===== src/rtl/serial_demux_1_to_8.sv =====
// serial_demux_1_to_8: assembles framed serial bits into an 8-bit word; define DEMUX_PARITY_EN for a trailing even-parity bit
module serial_demux_1_to_8 (
  input  logic       clk,
  input  logic       rst_n,
  input  logic       in,
  input  logic       in_valid,
  input  logic       in_first,
  output logic       in_ready,
  output logic [2:0] sel,
  output logic [7:0] frame,
  output logic       frame_valid,
  input  logic       frame_ready,
  output logic       parity_err
);
  typedef enum logic [1:0] {IDLE, FILL, PAR, HOLD} state_t;
  state_t state;
  logic take;
  assign in_ready = state != HOLD;
  assign take = in_valid && in_ready;
`ifdef DEMUX_PARITY_EN
  logic perr;
  assign parity_err = perr;
`else
  assign parity_err = 1'b0;
`endif
  // frame FSM: in_first always restarts a frame; the word is frozen while HOLD waits for the consumer
  always_ff @(posedge clk or negedge rst_n)
    if (!rst_n) begin
      state <= IDLE;
      sel <= '0;
      frame <= '0;
      frame_valid <= 1'b0;
`ifdef DEMUX_PARITY_EN
      perr <= 1'b0;
`endif
    end else if (take && in_first) begin
      state <= FILL;
      sel <= 3'd1;
      frame <= {7'b0, in};
    end else if (take && state == FILL) begin
      frame[sel] <= in;
      sel <= sel + 3'd1;
      if (sel == 3'd7) begin
`ifdef DEMUX_PARITY_EN
        state <= PAR;
`else
        state <= HOLD;
        frame_valid <= 1'b1;
`endif
      end
    end else if (take && state == PAR) begin
      state <= HOLD;
      frame_valid <= 1'b1;
`ifdef DEMUX_PARITY_EN
      perr <= ^frame ^ in;
`endif
    end else if (state == HOLD && frame_ready) begin
      state <= IDLE;
      frame_valid <= 1'b0;
    end
endmodule


===== config.mk =====
export PLATFORM = ihp-sg13g2
export DESIGN_NAME = serial_demux_1_to_8
export DESIGN_NICKNAME = d
export VERILOG_FILES = /design/src/rtl/serial_demux_1_to_8.sv
export SDC_FILE = /design/constraint.sdc
export NUM_CORES = 1
export LEC_CHECK = 0
export BUFFER_PORTS_ARGS = -buffer_cell sg13g2_buf_2
export CORE_AREA = 35 35 98 101
export DETAILED_ROUTE_END_ITERATION = 12
export DIE_AREA = 0 0 133 136
export HOLD_SLACK_MARGIN = 0.12
export SYNTH_ARGS = -nofsm -noshare
export SYNTH_HDL_FRONTEND = slang
export SYNTH_SLANG_ARGS = --single-unit

===== constraint.sdc =====
create_clock -name clk -period 0.91 [get_ports clk]
set_input_delay 0 -clock clk [delete_from_list [all_inputs] [get_ports clk]]
set_output_delay 0 -clock clk [all_outputs]
set_load 0.02 [all_outputs]

**After elaboration in Yosys (flattened, before gate mapping)**

Index checks and enable logic that the tools add are counted.
Widths: inputs -> output; s select.

- Output and inout bits: 14
- Input bits: 6
- Bits in registers: 14

- $add $sub $neg: 1
- Bitwise operators: 1
- Equal/unequal tests: 7
- Reductions and logical operators: 11
- Mux-type cells: 16
- Order comparisons: 2

Operators with widths:

| cell | number |
|---|---|
| $mux 8 | 2 |
| $mux 2 | 5 |
| $bwmux 8 | 1 |
| $logic_and 1x1->1 | 6 |
| $mux 3 | 2 |
| $mux 1 | 5 |
| $eq 2x2->1 const B | 2 |
| $lt 3x4->1 const B | 1 |
| $reduce_bool 4->1 | 1 |
| $add 3x1->3 const B | 1 |
| $demux 1 s3 | 1 |
| $eq 3x3->1 const B | 1 |
| $ge 3x1->1 const B | 1 |
| $ne 3x2->1 const B | 1 |
| $reduce_and 3->1 | 1 |
| $reduce_bool 3->1 | 1 |
| $eq 2x1->1 const B | 1 |
| $ne 2x1->1 const B | 1 |
| $ne 2x2->1 const B | 1 |
| $reduce_and 2->1 | 1 |
| $reduce_bool 2->1 | 1 |
| $not 1->1 | 1 |

**Logic depth before layout (Yosys ltp)**

Gate-level depths: netlist of the first run.

- Depth in word-level cells: 7
- Depth in mapped cells: 6

**Least setup slack after synthesis of the first run**

No wires, ideal clock.

- Path kind: register -> register
- Start point: reg state[0]
- End point: reg frame[0]
- Required time: 788 ps
- Clock period less this slack: 910 ps
- Cell stages (with the launch flop): 7
- Arrival: 788 ps
- Setup time: 122 ps
- Setup slack: 0 ps
- Cells stage by stage: dfrbpq_1 inv_1 nor2_2 inv_1 and3_1 nor2_1 mux2_1

- Word-level cells in the longest chain between the ends: 4

Ends and longest elaborated chain:

| item | RTL line | RTL |
|---|---|---|
| start: declaration | 16 | `state_t state;` |
| start signal: assignment | 29 | `state <= IDLE;` |
| start signal: assignment | 37 | `state <= FILL;` |
| start signal: assignment | 47 | `state <= HOLD;` |
| $ne 2x2->1 (*) | 18 | `assign in_ready = state != HOLD;` |
| net in_ready | 8 | `output logic in_ready,` |
| $logic_and 1x1->1 (*) | 19 | `assign take = in_valid && in_ready;` |
| $logic_and 1x1->1, on equally long branches | 36, 40 |  |
| $mux 8 or $reduce_bool 2->1 (tied branches) | - |  |
| end signal: assignment | 39 | `frame <= {7'b0, in};` |
| end signal: indexed assignment | 41 | `frame[sel] <= in;` |
| end: declaration | 10 | `output logic [7:0] frame,` |

Mark *: on every way through the listed nets, which the timed path passes. The rest lies on a longest branch.
A chain may end at the register's enable or synchronous reset.

**Worst setup path in the final report of the first run**

- Start point: reg state[1]
- End point: reg frame[6]

- Word-level cells in the longest chain between the ends: 4

Ends and longest elaborated chain:

| item | RTL line |
|---|---|
| $ne 2x2->1 | 18 |
| $logic_and 1x1->1 | 19 |
| $logic_and 1x1->1, on equally long branches | 36, 40 |
| $mux 8 or $reduce_bool 2->1 (tied branches) | - |

Parallel ways exist; a longest one is shown, timed or not.

==> flow_summary_export.csv, run 1 <==
group,metric,value,unit
route,dr.pass1.iters,4,
synth,yosys_warnings,1,
clocking,clk_pin_slew,80,ps
global_route,grt_pass1_wl,4.28,mm
sta,worst_pin_slew,136,ps
place,gp_congestion,0.484,
route,num_vias,647,
global_route,grtUsageTotal,2.16,%
global_route,grt_max_degree,9,
worst_setup_path,required,980,ps
route,routed_via_density,5.53,
global_route,grt_pass1_vias,676,
synth,ys_ff_latch,14,
sta,period_needed,909,ps
die,rows,16,
die,ios,20,
die,die_w,133,um
synth,netlist_top_cells_area,"dfrbpq_1, mux2_1, nor3_2",
route,drc_errors,0,
route,wl_metal2,1.56,mm
final_layout,nets,125,
power,p_leak,0.135,uW
synth,syn_area,0.00137,sq mm
die,core-area,0.00380,sq mm
clocking,clk_path_buf_depth,2,
synth,syn_avg_cell_area,17.5,sq um
route,antenna_left,0,
sta,slew_headroom,94.6,%
route,wl_metal3,1.29,mm
clocking,cts-root-buf,"buf_2",
synth,syn-instance-count,78,
synth,yosysUniqueCellTypes,21,
final_layout,final_core_util,46.9,%
synth,synthDominantCellAreaShare,50.1,%
place,port_buffers,18,
route,totalWireLength,2.85,mm
final_layout,layout_commonest_cell,"buf_2",
clocking,cts.sinks,14,
sta,holdWs,179,ps
clocking,clk_latency,170,ps
power,powerDensity,1110,mW/mm^2
synth,syn_nets,84,
worst_setup_path,critPathLaunchType,"register",
die,dieArea,0.0181,sq mm
clocking,cts_max_level,1,
worst_setup_path,cp_max_fo,8,
worst_setup_path,crit_type,"register to register",
flow_run,max_cap_viol_count,0,
final_layout,layout-drive-gt1-share,35.9,%
sta,finClkSkew,7.30,ps
die,initial_core_util,36.0,%
sta,fmax,1.10,GHz
synth,synth_top_cell_by_area,"dfrbpq_1",
sta,finalCritPeriodShare,99.9,%
min_path,hp-class,"primary input to register",
place,hpwl,2.28,mm
synth,yosysSeqAreaShare,50.1,%
die,die_h,136,um
sta,slew_violations,0,
sta,hold_viol,0,
global_route,grt_overflow_total,0,
final_layout,antenna_cells,0,
sta,setup_viol,0,
outcome,status,"complete, no violations",
final_layout,final_cell_mix,"buf_2, dfrbpq_1, buf_1",
worst_setup_path,cp-end-kind,"register",
route,drtIter0Drc,13,
clocking,numCtsBuffers,3,
route,wire_per_inst,24.4,um
sta,rsz0062_at_grt,"yes",
power,peakVddDrop,8190,uV
global_route,antenna_found_initial,0,
die,taps,0,
route,wl_metal4,0,um
clocking,cts_tree,"done",
sta,drv_fanout,0,
final_layout,syn2layout_area_growth,30.4,%
worst_setup_path,critPathArrivalTime,980,ps
synthesized netlist by cell type:
library cell / number
inv_1: 7
nor3_2: 6
nand3b_1: 1
a21oi_1: 5
nand2_1: 4
o21ai_1: 4
nor2b_1: 5
and3_1: 1
dfrbpq_1: 14
nor4_1: 2
nand2b_1: 5
xnor2_1: 1
buf_1: 1
nor2_1: 5
a22oi_1: 3
a221oi_1: 1
tielo: 1
nor2_2: 1
nor3_1: 2
buf_4: 2
mux2_1: 7
cells by family (layout without fill, tap and decap cells):
family,after synthesis,count (layout),synth area share (%)
compound gates,13,13,9.41
xor+xnor,1,1,1.06
buf+inv,10,49,5.44
flops,14,14,50.1
mux,7,7,9.28
other cells,1,1,0.531
simple gates,32,32,24.1
layout make-up:
cell class                 instances  area (sq um)
sequential                        14           689
tie                                1          7.26
timing repair buffer              39           392
multi-input combinational         53           626
inverter                           7          41.7
fill                             232          2020
clock buffer                       3          27.2
per-stage QoR:
step	worst slack (ps)	instance area [sq um]	power, uW	std cells	TNS (ps)
finish	1.18	1780	1970	117	0
global route	-57.2	1780	2080	117	-267
CTS	2.02	1710	1970	114	0
detailed placement	23.2	1600	1780	106	0
global placement	27.7	1600	1770	106	0
floorplan	12.0	1370	1520	78	0
repair_timing:
item,in CTS,in global routing
hold buffers,5,0
setup endpoints to repair,1,10
setup buffers,0,3
hold endpoints to repair,14,0
pin swaps,1,3
resized for setup,0,11
report_power, final:
part           internal (uW)  total [uW]  switching [uW]
registers               1040        1120            78.8
logic                    320         676             356
clock network           66.3         179             113
worst max-delay path, stage by stage, from the launching register on:
cell,delay [ps]
dfrbpq_1,210
nand3b_1,120
buf_4,130
nor3_2,110
mux2_1,180
nor2b_1,70
flip-flops by register name (all words and copies together) (netlist names):
register and cells:
state 2, frame_valid 1, sel 3, frame 8
worst paths after layout:
kind | start | endpoint | slack (ps) | cells past startpoint
setup / recovery | state[1] | frame[6] | 1 | 5
hold / removal | in_valid | frame_valid | 180 | 5
setup reg to reg | state[1] | frame[6] | 1 | 5
hold reg to reg | frame[4] | frame[4] | 310 | 2
max in group asynchronous | rst_n | frame[5] | 280 | 3
min in group asynchronous | rst_n | frame[2] | 430 | 2
routing by layer:
layer	global-route usage (%)	up-vias	part of all wire, %
Metal1	-	355	-
Metal2	4.94	292	55
Metal3	3.81	0	45
Metal4	0	0	0
Metal5	0	-	0
Note: power is estimated with default switching activity, not from simulation.
==> run 2, diff against run 1 <==
==> constraint.sdc (replaced) <==
create_clock -name clk -period 1.2 [get_ports clk]
set_input_delay 0 -clock clk [delete_from_list [all_inputs] [get_ports clk]]
set_output_delay 0 -clock clk [all_outputs]
set_load 0.02 [all_outputs]
==> run 2 against run 1 <==
Compared with the run above:
- sequential share of layout area grew 2.5 points
- sequential cell count unchanged
- largest power group unchanged
- core utilization fell by 3.1 points
- non-clock buffer count is 9 lower
==> flow_summary_export.csv, run 2 (synthesis gave the netlist of run 1 again) <==
group,metric,value,unit
outcome,status,"complete, no violations",
worst_setup_path,reg2reg_from,"state[1]",
power,power.switching,402,uW
clocking,numCtsBuffers,3,
clocking,clk_latency,180,ps
worst_setup_path,critPathMaxStageDelay,250,ps
route,antenna_left,0,
sta,slew_headroom,90.8,%
worst_setup_path,crit_chain,"nand3b_1, buf_2, nor3_2, nor3_1, a221oi_1",
worst_setup_path,reg2reg_depth,5,
final_layout,stdcell_area,0.00167,sq mm
clocking,cts-root-buf,"buf_2",
global_route,antenna_found_initial,0,
worst_setup_path,slowest_stage,"dfrbpq_1",
power,peakVddDrop,3360,uV
final_layout,layout_commonest_cell,"buf_2",
final_layout,final_cell_mix,"buf_2, dfrbpq_1, inv_1, mux2_1",
sta,worst_pin_slew,230,ps
final_layout,largest_register_ffs,8,
die,core-area,0.00380,sq mm
power,powerDensity,875,mW/mm^2
die,ios,20,
place,hpwl,2.23,mm
sta,rsz0062_at_grt,"no",
die,taps,0,
worst_setup_path,crit_type,"register to register",
place,gp_congestion,0.477,
final_layout,fin_cells,108,
sta,finalCritPeriodShare,85.7,%
clocking,clk_pin_slew,80,ps
worst_setup_path,critPathLaunchType,"register",
place,port_buffers,18,
place,placed_cell_area,0.00154,sq mm
worst_setup_path,critPathArrivalTime,1070,ps
power,power.share.combinational,33.1,%
sta,fmax,0.972,GHz
final_layout,layout-drive-gt1-share,26.9,%
final_layout,antenna_cells,0,
final_layout,reg.largest.list,"frame x8, sel x3, state x2",
final_layout,nets,116,
sta,period_needed,1030,ps
final_layout,multi_input_area,601,sq um
flow_run,max_cap_viol_count,0,
worst_setup_path,cp-end-kind,"register",
worst_setup_path,cp_max_fo,8,
global_route,grt_use_metal2,5.17,%
route,num_vias,597,
route,dr.pass1.iters,4,
global_route,grt_pass1_wl,4.23,mm
clocking,cts_max_level,1,
power,seqPwrFrac,57.2,%
min_path,min-delay-start,"frame[4]",
worst_setup_path,startpoint,"state[1]",
place,post-place-cells,99,
final_layout,top_register,"frame",
global_route,grt_busiest_layer,"Metal2",
die,rows,16,
power,sw_frac_of_total,27.6,%
sta,setup_viol,0,
die,die_w,133,um
sta,finalSetupTns,0,ps
power,p_leak,0.141,uW
global_route,grtUsagemetal3,3.71,%
route,routed_via_density,5.53,
clocking,clk_path_buf_depth,2,
final_layout,n_fill_cell,238,
route,drc_errors,0,
min_path,hp-class,"register to register",
global_route,grt_pass1_vias,642,
final_layout,seqCellArea,686,sq um
sta,drv_fanout,0,
route,drtIter0Drc,6,
global_route,grt_use_metal4,0,%
clocking,postCtsSetupRepairBufs,0,
global_route,grt_overflow_total,0,
route,wire_per_inst,25.4,um
worst_setup_path,timing.rr.end,"frame_valid",
route,totalWireLength,2.75,mm
power,clock_power_share,9.7,%
die,initial_core_util,36.0,%
final_layout,syn2layout_area_growth,21.8,%
worst_setup_path,required,1240,ps
worst_setup_path,crit_path_end,"frame_valid",
clocking,cts_tree,"done",
sta,slew_violations,0,
worst_setup_path,r2r_slack,170,ps
die,dieArea,0.0181,sq mm
die,die_h,136,um
global_route,grtUsageTotal,2.18,%
global_route,grt_max_degree,9,
sta,finClkSkew,3.98,ps
clocking,cts.sinks,14,
sta,hold_viol,0,
power,p_int,1050,uW
run 2: cell count changes in the layout (fill, tap and decap cells not counted), sizes merged:
cell,change
dlygate4sd3,+1
buf,-10
run 2: repair_timing:
item	CTS	global route
gates resized for setup	0	1
hold buffers	6	0
setup endpoints to repair	0	1
hold endpoints to repair	14	0
run 2: power by group through the flow:
stage	Clock, uW	Sequential (uW)	Combinational [uW]
final	142	833	482
after global routing	157	843	536
after CTS	148	834	498
after detailed placement	0	850	478
after global placement	0	847	473
after floorplan	0	931	224
run 2: routing by layer:
metal   wire length (um)  part of all wire (%)
Metal5                 0                     0
Metal4                27                  0.98
Metal2              1430                    52
Metal3              1290                    47
run 2: cell type report:
| cell class | count | share of cell area, % |
|---|---|---|
| sequential | 14 | 41.2 |
| tie | 1 | 0.436 |
| inverter | 7 | 2.29 |
| clock buffer | 3 | 1.63 |
| multi-input combinational | 53 | 36.1 |
| timing repair buffer | 30 | 18.4 |
run 2: worst min-delay path by stage:
stage	slack, ps	cells past startpoint	end
floorplan	80	1	state[0]
global placement	170	2	state[0]
detailed placement	160	2	state[0]
CTS	320	2	frame[4]
global route	340	2	frame[4]
finish	320	2	frame[4]
run 2: worst max-delay path, delay by kind of cell (launching register included):
| kind | cells | cell delay, ps |
|---|---|---|
| compound gates | 1 | 90 |
| flops | 1 | 250 |
| simple gates | 3 | 400 |
| buf+inv | 1 | 160 |
run 2: through the flow:
step | setup WS (ps) | utilization [%] | hold WS [ps] | total power [uW]
after floorplan | 290 | - | 78.8 | 1150
after global placement | 162 | 40.5 | 171 | 1320
after detailed placement | 149 | 40.5 | 161 | 1330
after CTS | 119 | 43.8 | 322 | 1480
after global routing | 34.8 | 43.8 | 344 | 1540
final | 171 | 43.8 | 319 | 1460
==> run 3, diff against run 2 <==
==> constraint.sdc (replaced) <==
create_clock -name clk -period 1.1 [get_ports clk]
set_input_delay 0 -clock clk [delete_from_list [all_inputs] [get_ports clk]]
set_output_delay 0 -clock clk [all_outputs]
set_load 0.02 [all_outputs]
==> run 3 against run 2 <==
Compared with the run above:
- routed wire length shrank 0.15%
- critical path depth is 2 higher
- total power is 8.4% higher
- critical endpoint is now frame[5]
- cell count is 0.93% lower
- die area stayed put
==> flow_summary_export.csv, run 3 (synthesis gave the netlist of run 1 again) <==
group,metric,value,unit
place,port_buffers,18,
route,num_vias,628,
clocking,ctsResizeCount,0,
route,drc_errors,0,
global_route,antenna_found_initial,0,
clocking,cts_tree,"done",
worst_setup_path,cp-end-kind,"register",
final_layout,antenna_cells,0,
worst_setup_path,reg2reg_from,"state[1]",
route,routed_via_density,5.87,
worst_setup_path,timing.rr.end,"frame[5]",
min_path,whs_endpoint,"frame[4]",
final_layout,nets,115,
worst_setup_path,crit_chain,"dlygate4sd3_1, buf_2, nand3b_1, buf_2, nor3_2, mux2_1, nor2b_1",
die,die_h,136,um
final_layout,final_cell_mix,"buf_2, dfrbpq_1, inv_1, mux2_1",
global_route,grt_overflow_total,0,
clocking,cts.sinks,14,
power,seqPwrFrac,59.0,%
final_layout,syn2layout_area_growth,21.2,%
sta,drv_fanout,0,
route,wire_per_inst,25.6,um
worst_setup_path,slowest_stage,"dlygate4sd3_1",
power,power.share.combinational,31.8,%
power,p_int,1150,uW
sta,fmax,0.975,GHz
sta,setup_viol,0,
clocking,clk_path_buf_depth,2,
min_path,hold_depth,2,
route,dr.pass1.iters,4,
global_route,grt_max_degree,9,
place,post-place-cells,98,
global_route,grt_pass1_vias,655,
power,power.switching,434,uW
place,gp_congestion,0.477,
clocking,cts_max_level,1,
outcome,status,"complete, no violations",
die,core-area,0.00380,sq mm
power,p_leak,0.140,uW
sta,period_needed,1030,ps
worst_setup_path,crit_type,"primary input to register",
min_path,min-delay-start,"frame[4]",
final_layout,layout-drive-gt1-share,27.1,%
sta,slew_headroom,90.8,%
sta,slew_violations,0,
worst_setup_path,r2r_slack,70,ps
final_layout,top_register,"frame",
min_path,hp-class,"register to register",
clocking,clk_latency,170,ps
worst_setup_path,critPathArrivalTime,1090,ps
sta,holdWs,313,ps
worst_setup_path,required,1160,ps
route,antenna_left,0,
die,dieArea,0.0181,sq mm
global_route,grt_use_metal2,4.77,%
place,hpwl,2.22,mm
route,drtIter0Drc,19,
sta,finClkSkew,1.11,ps
sta,rsz0062_at_grt,"yes",
power,sw_frac_of_total,27.5,%
route,totalWireLength,2.74,mm
global_route,grt_busiest_layer,"Metal2",
die,initial_core_util,36.0,%
global_route,grtUsageTotal,2.09,%
global_route,grt_use_metal4,0,%
clocking,clk_pin_slew,70,ps
clocking,numCtsBuffers,3,
worst_setup_path,crit_top_cell,"buf_2",
sta,hold_viol,0,
die,taps,0,
final_layout,layout_commonest_cell,"buf_2",
final_layout,reg.largest.list,"frame x8, sel x3, state x2",
global_route,grtUsagemetal3,3.71,%
worst_setup_path,cp_max_fo,8,
worst_setup_path,critPathLaunchType,"primary input",
power,powerDensity,953,mW/mm^2
worst_setup_path,crit_buf_inv,3,
power,peakVddDrop,10900,uV
final_layout,n_fill_cell,241,
final_layout,fin_cells,107,
worst_setup_path,cp_top_family,"buffers and inverters",
worst_setup_path,reg2reg_depth,5,
die,ios,20,
global_route,grt_pass1_wl,4.10,mm
sta,worst_pin_slew,230,ps
final_layout,largest_register_ffs,8,
flow_run,max_cap_viol_count,0,
power,clock_power_share,9.2,%
clocking,cts-root-buf,"buf_2",
sta,finalCritPeriodShare,93.3,%
die,die_w,133,um
die,rows,16,
worst_setup_path,critPathMaxStageDelay,340,ps
==> run 3: cell types whose count changed in the layout (fill, tap and decap cells not counted) <==
| cell | change |
|---|---|
| buf_1 | -1 |
==> run 3: layer usage <==
| metal | share of wire [%] | wire length, um |
|---|---|---|
| Metal5 | 0 | 0 |
| Metal3 | 47 | 1280 |
| Metal2 | 52 | 1420 |
| Metal4 | 1.5 | 40 |
==> run 3: metrics by stage <==
step	total power [uW]	setup TNS [ps]	utilization (%)	setup WS (ps)	cell area [sq um]
6_report	1580	0	43.6	73.9	1660
5_1_grt	1660	-4.08	43.6	-4.08	1660
4_1_cts	1610	0	43.6	73.9	1660
3_5_place_dp	1450	0	40.3	96.1	1530
3_3_place_gp	1440	0	40.3	81.9	1530
2_1_floorplan	1260	0	-	190	1370
==> run 3: tightest hold or removal path, stage by stage (launching register included) <==
cell and delay, ps:
dfrbpq_1 190, nand2b_1 40, a21oi_1 50
==> run 3: area by class of cell <==
type	instances	area [sq um]	area share, %
clock buffers	3	27.2	1.64
inverters	7	38.1	2.30
multi-input cells	53	601	36.2
flip-flops and latches	14	686	41.4
tie cells	1	7.26	0.438
repair buffers	29	299	18.1
==> run 3: power by group through the flow <==
stage | Clock [uW] | Sequential, uW | Combinational, uW
2_1_floorplan | 0 | 1020 | 244
3_3_place_gp | 0 | 946 | 497
3_5_place_dp | 0 | 949 | 497
4_1_cts | 154 | 933 | 519
5_1_grt | 167 | 942 | 553
6_report | 146 | 932 | 502
==> run 3: what timing repair did <==
item | CTS | global route
setup buffers | 0 | 0
hold buffers | 6 | 0
setup endpoints to repair | 0 | 1
endpoints found under the hold margin | 14 | 0
==> run 3: worst max-delay path by stage <==
stage                     cells past startpoint  endpoint  slack (ps)     start
after floorplan                               6  frame[0]         190  state[0]
after global placement                        5  frame[5]          80  state[1]
after detailed placement                      5  frame[5]         100  state[1]
after CTS                                     5  frame[5]          70  state[1]
after global routing                          5  frame[4]          -4  state[1]
final                                         7  frame[5]          70  in_valid
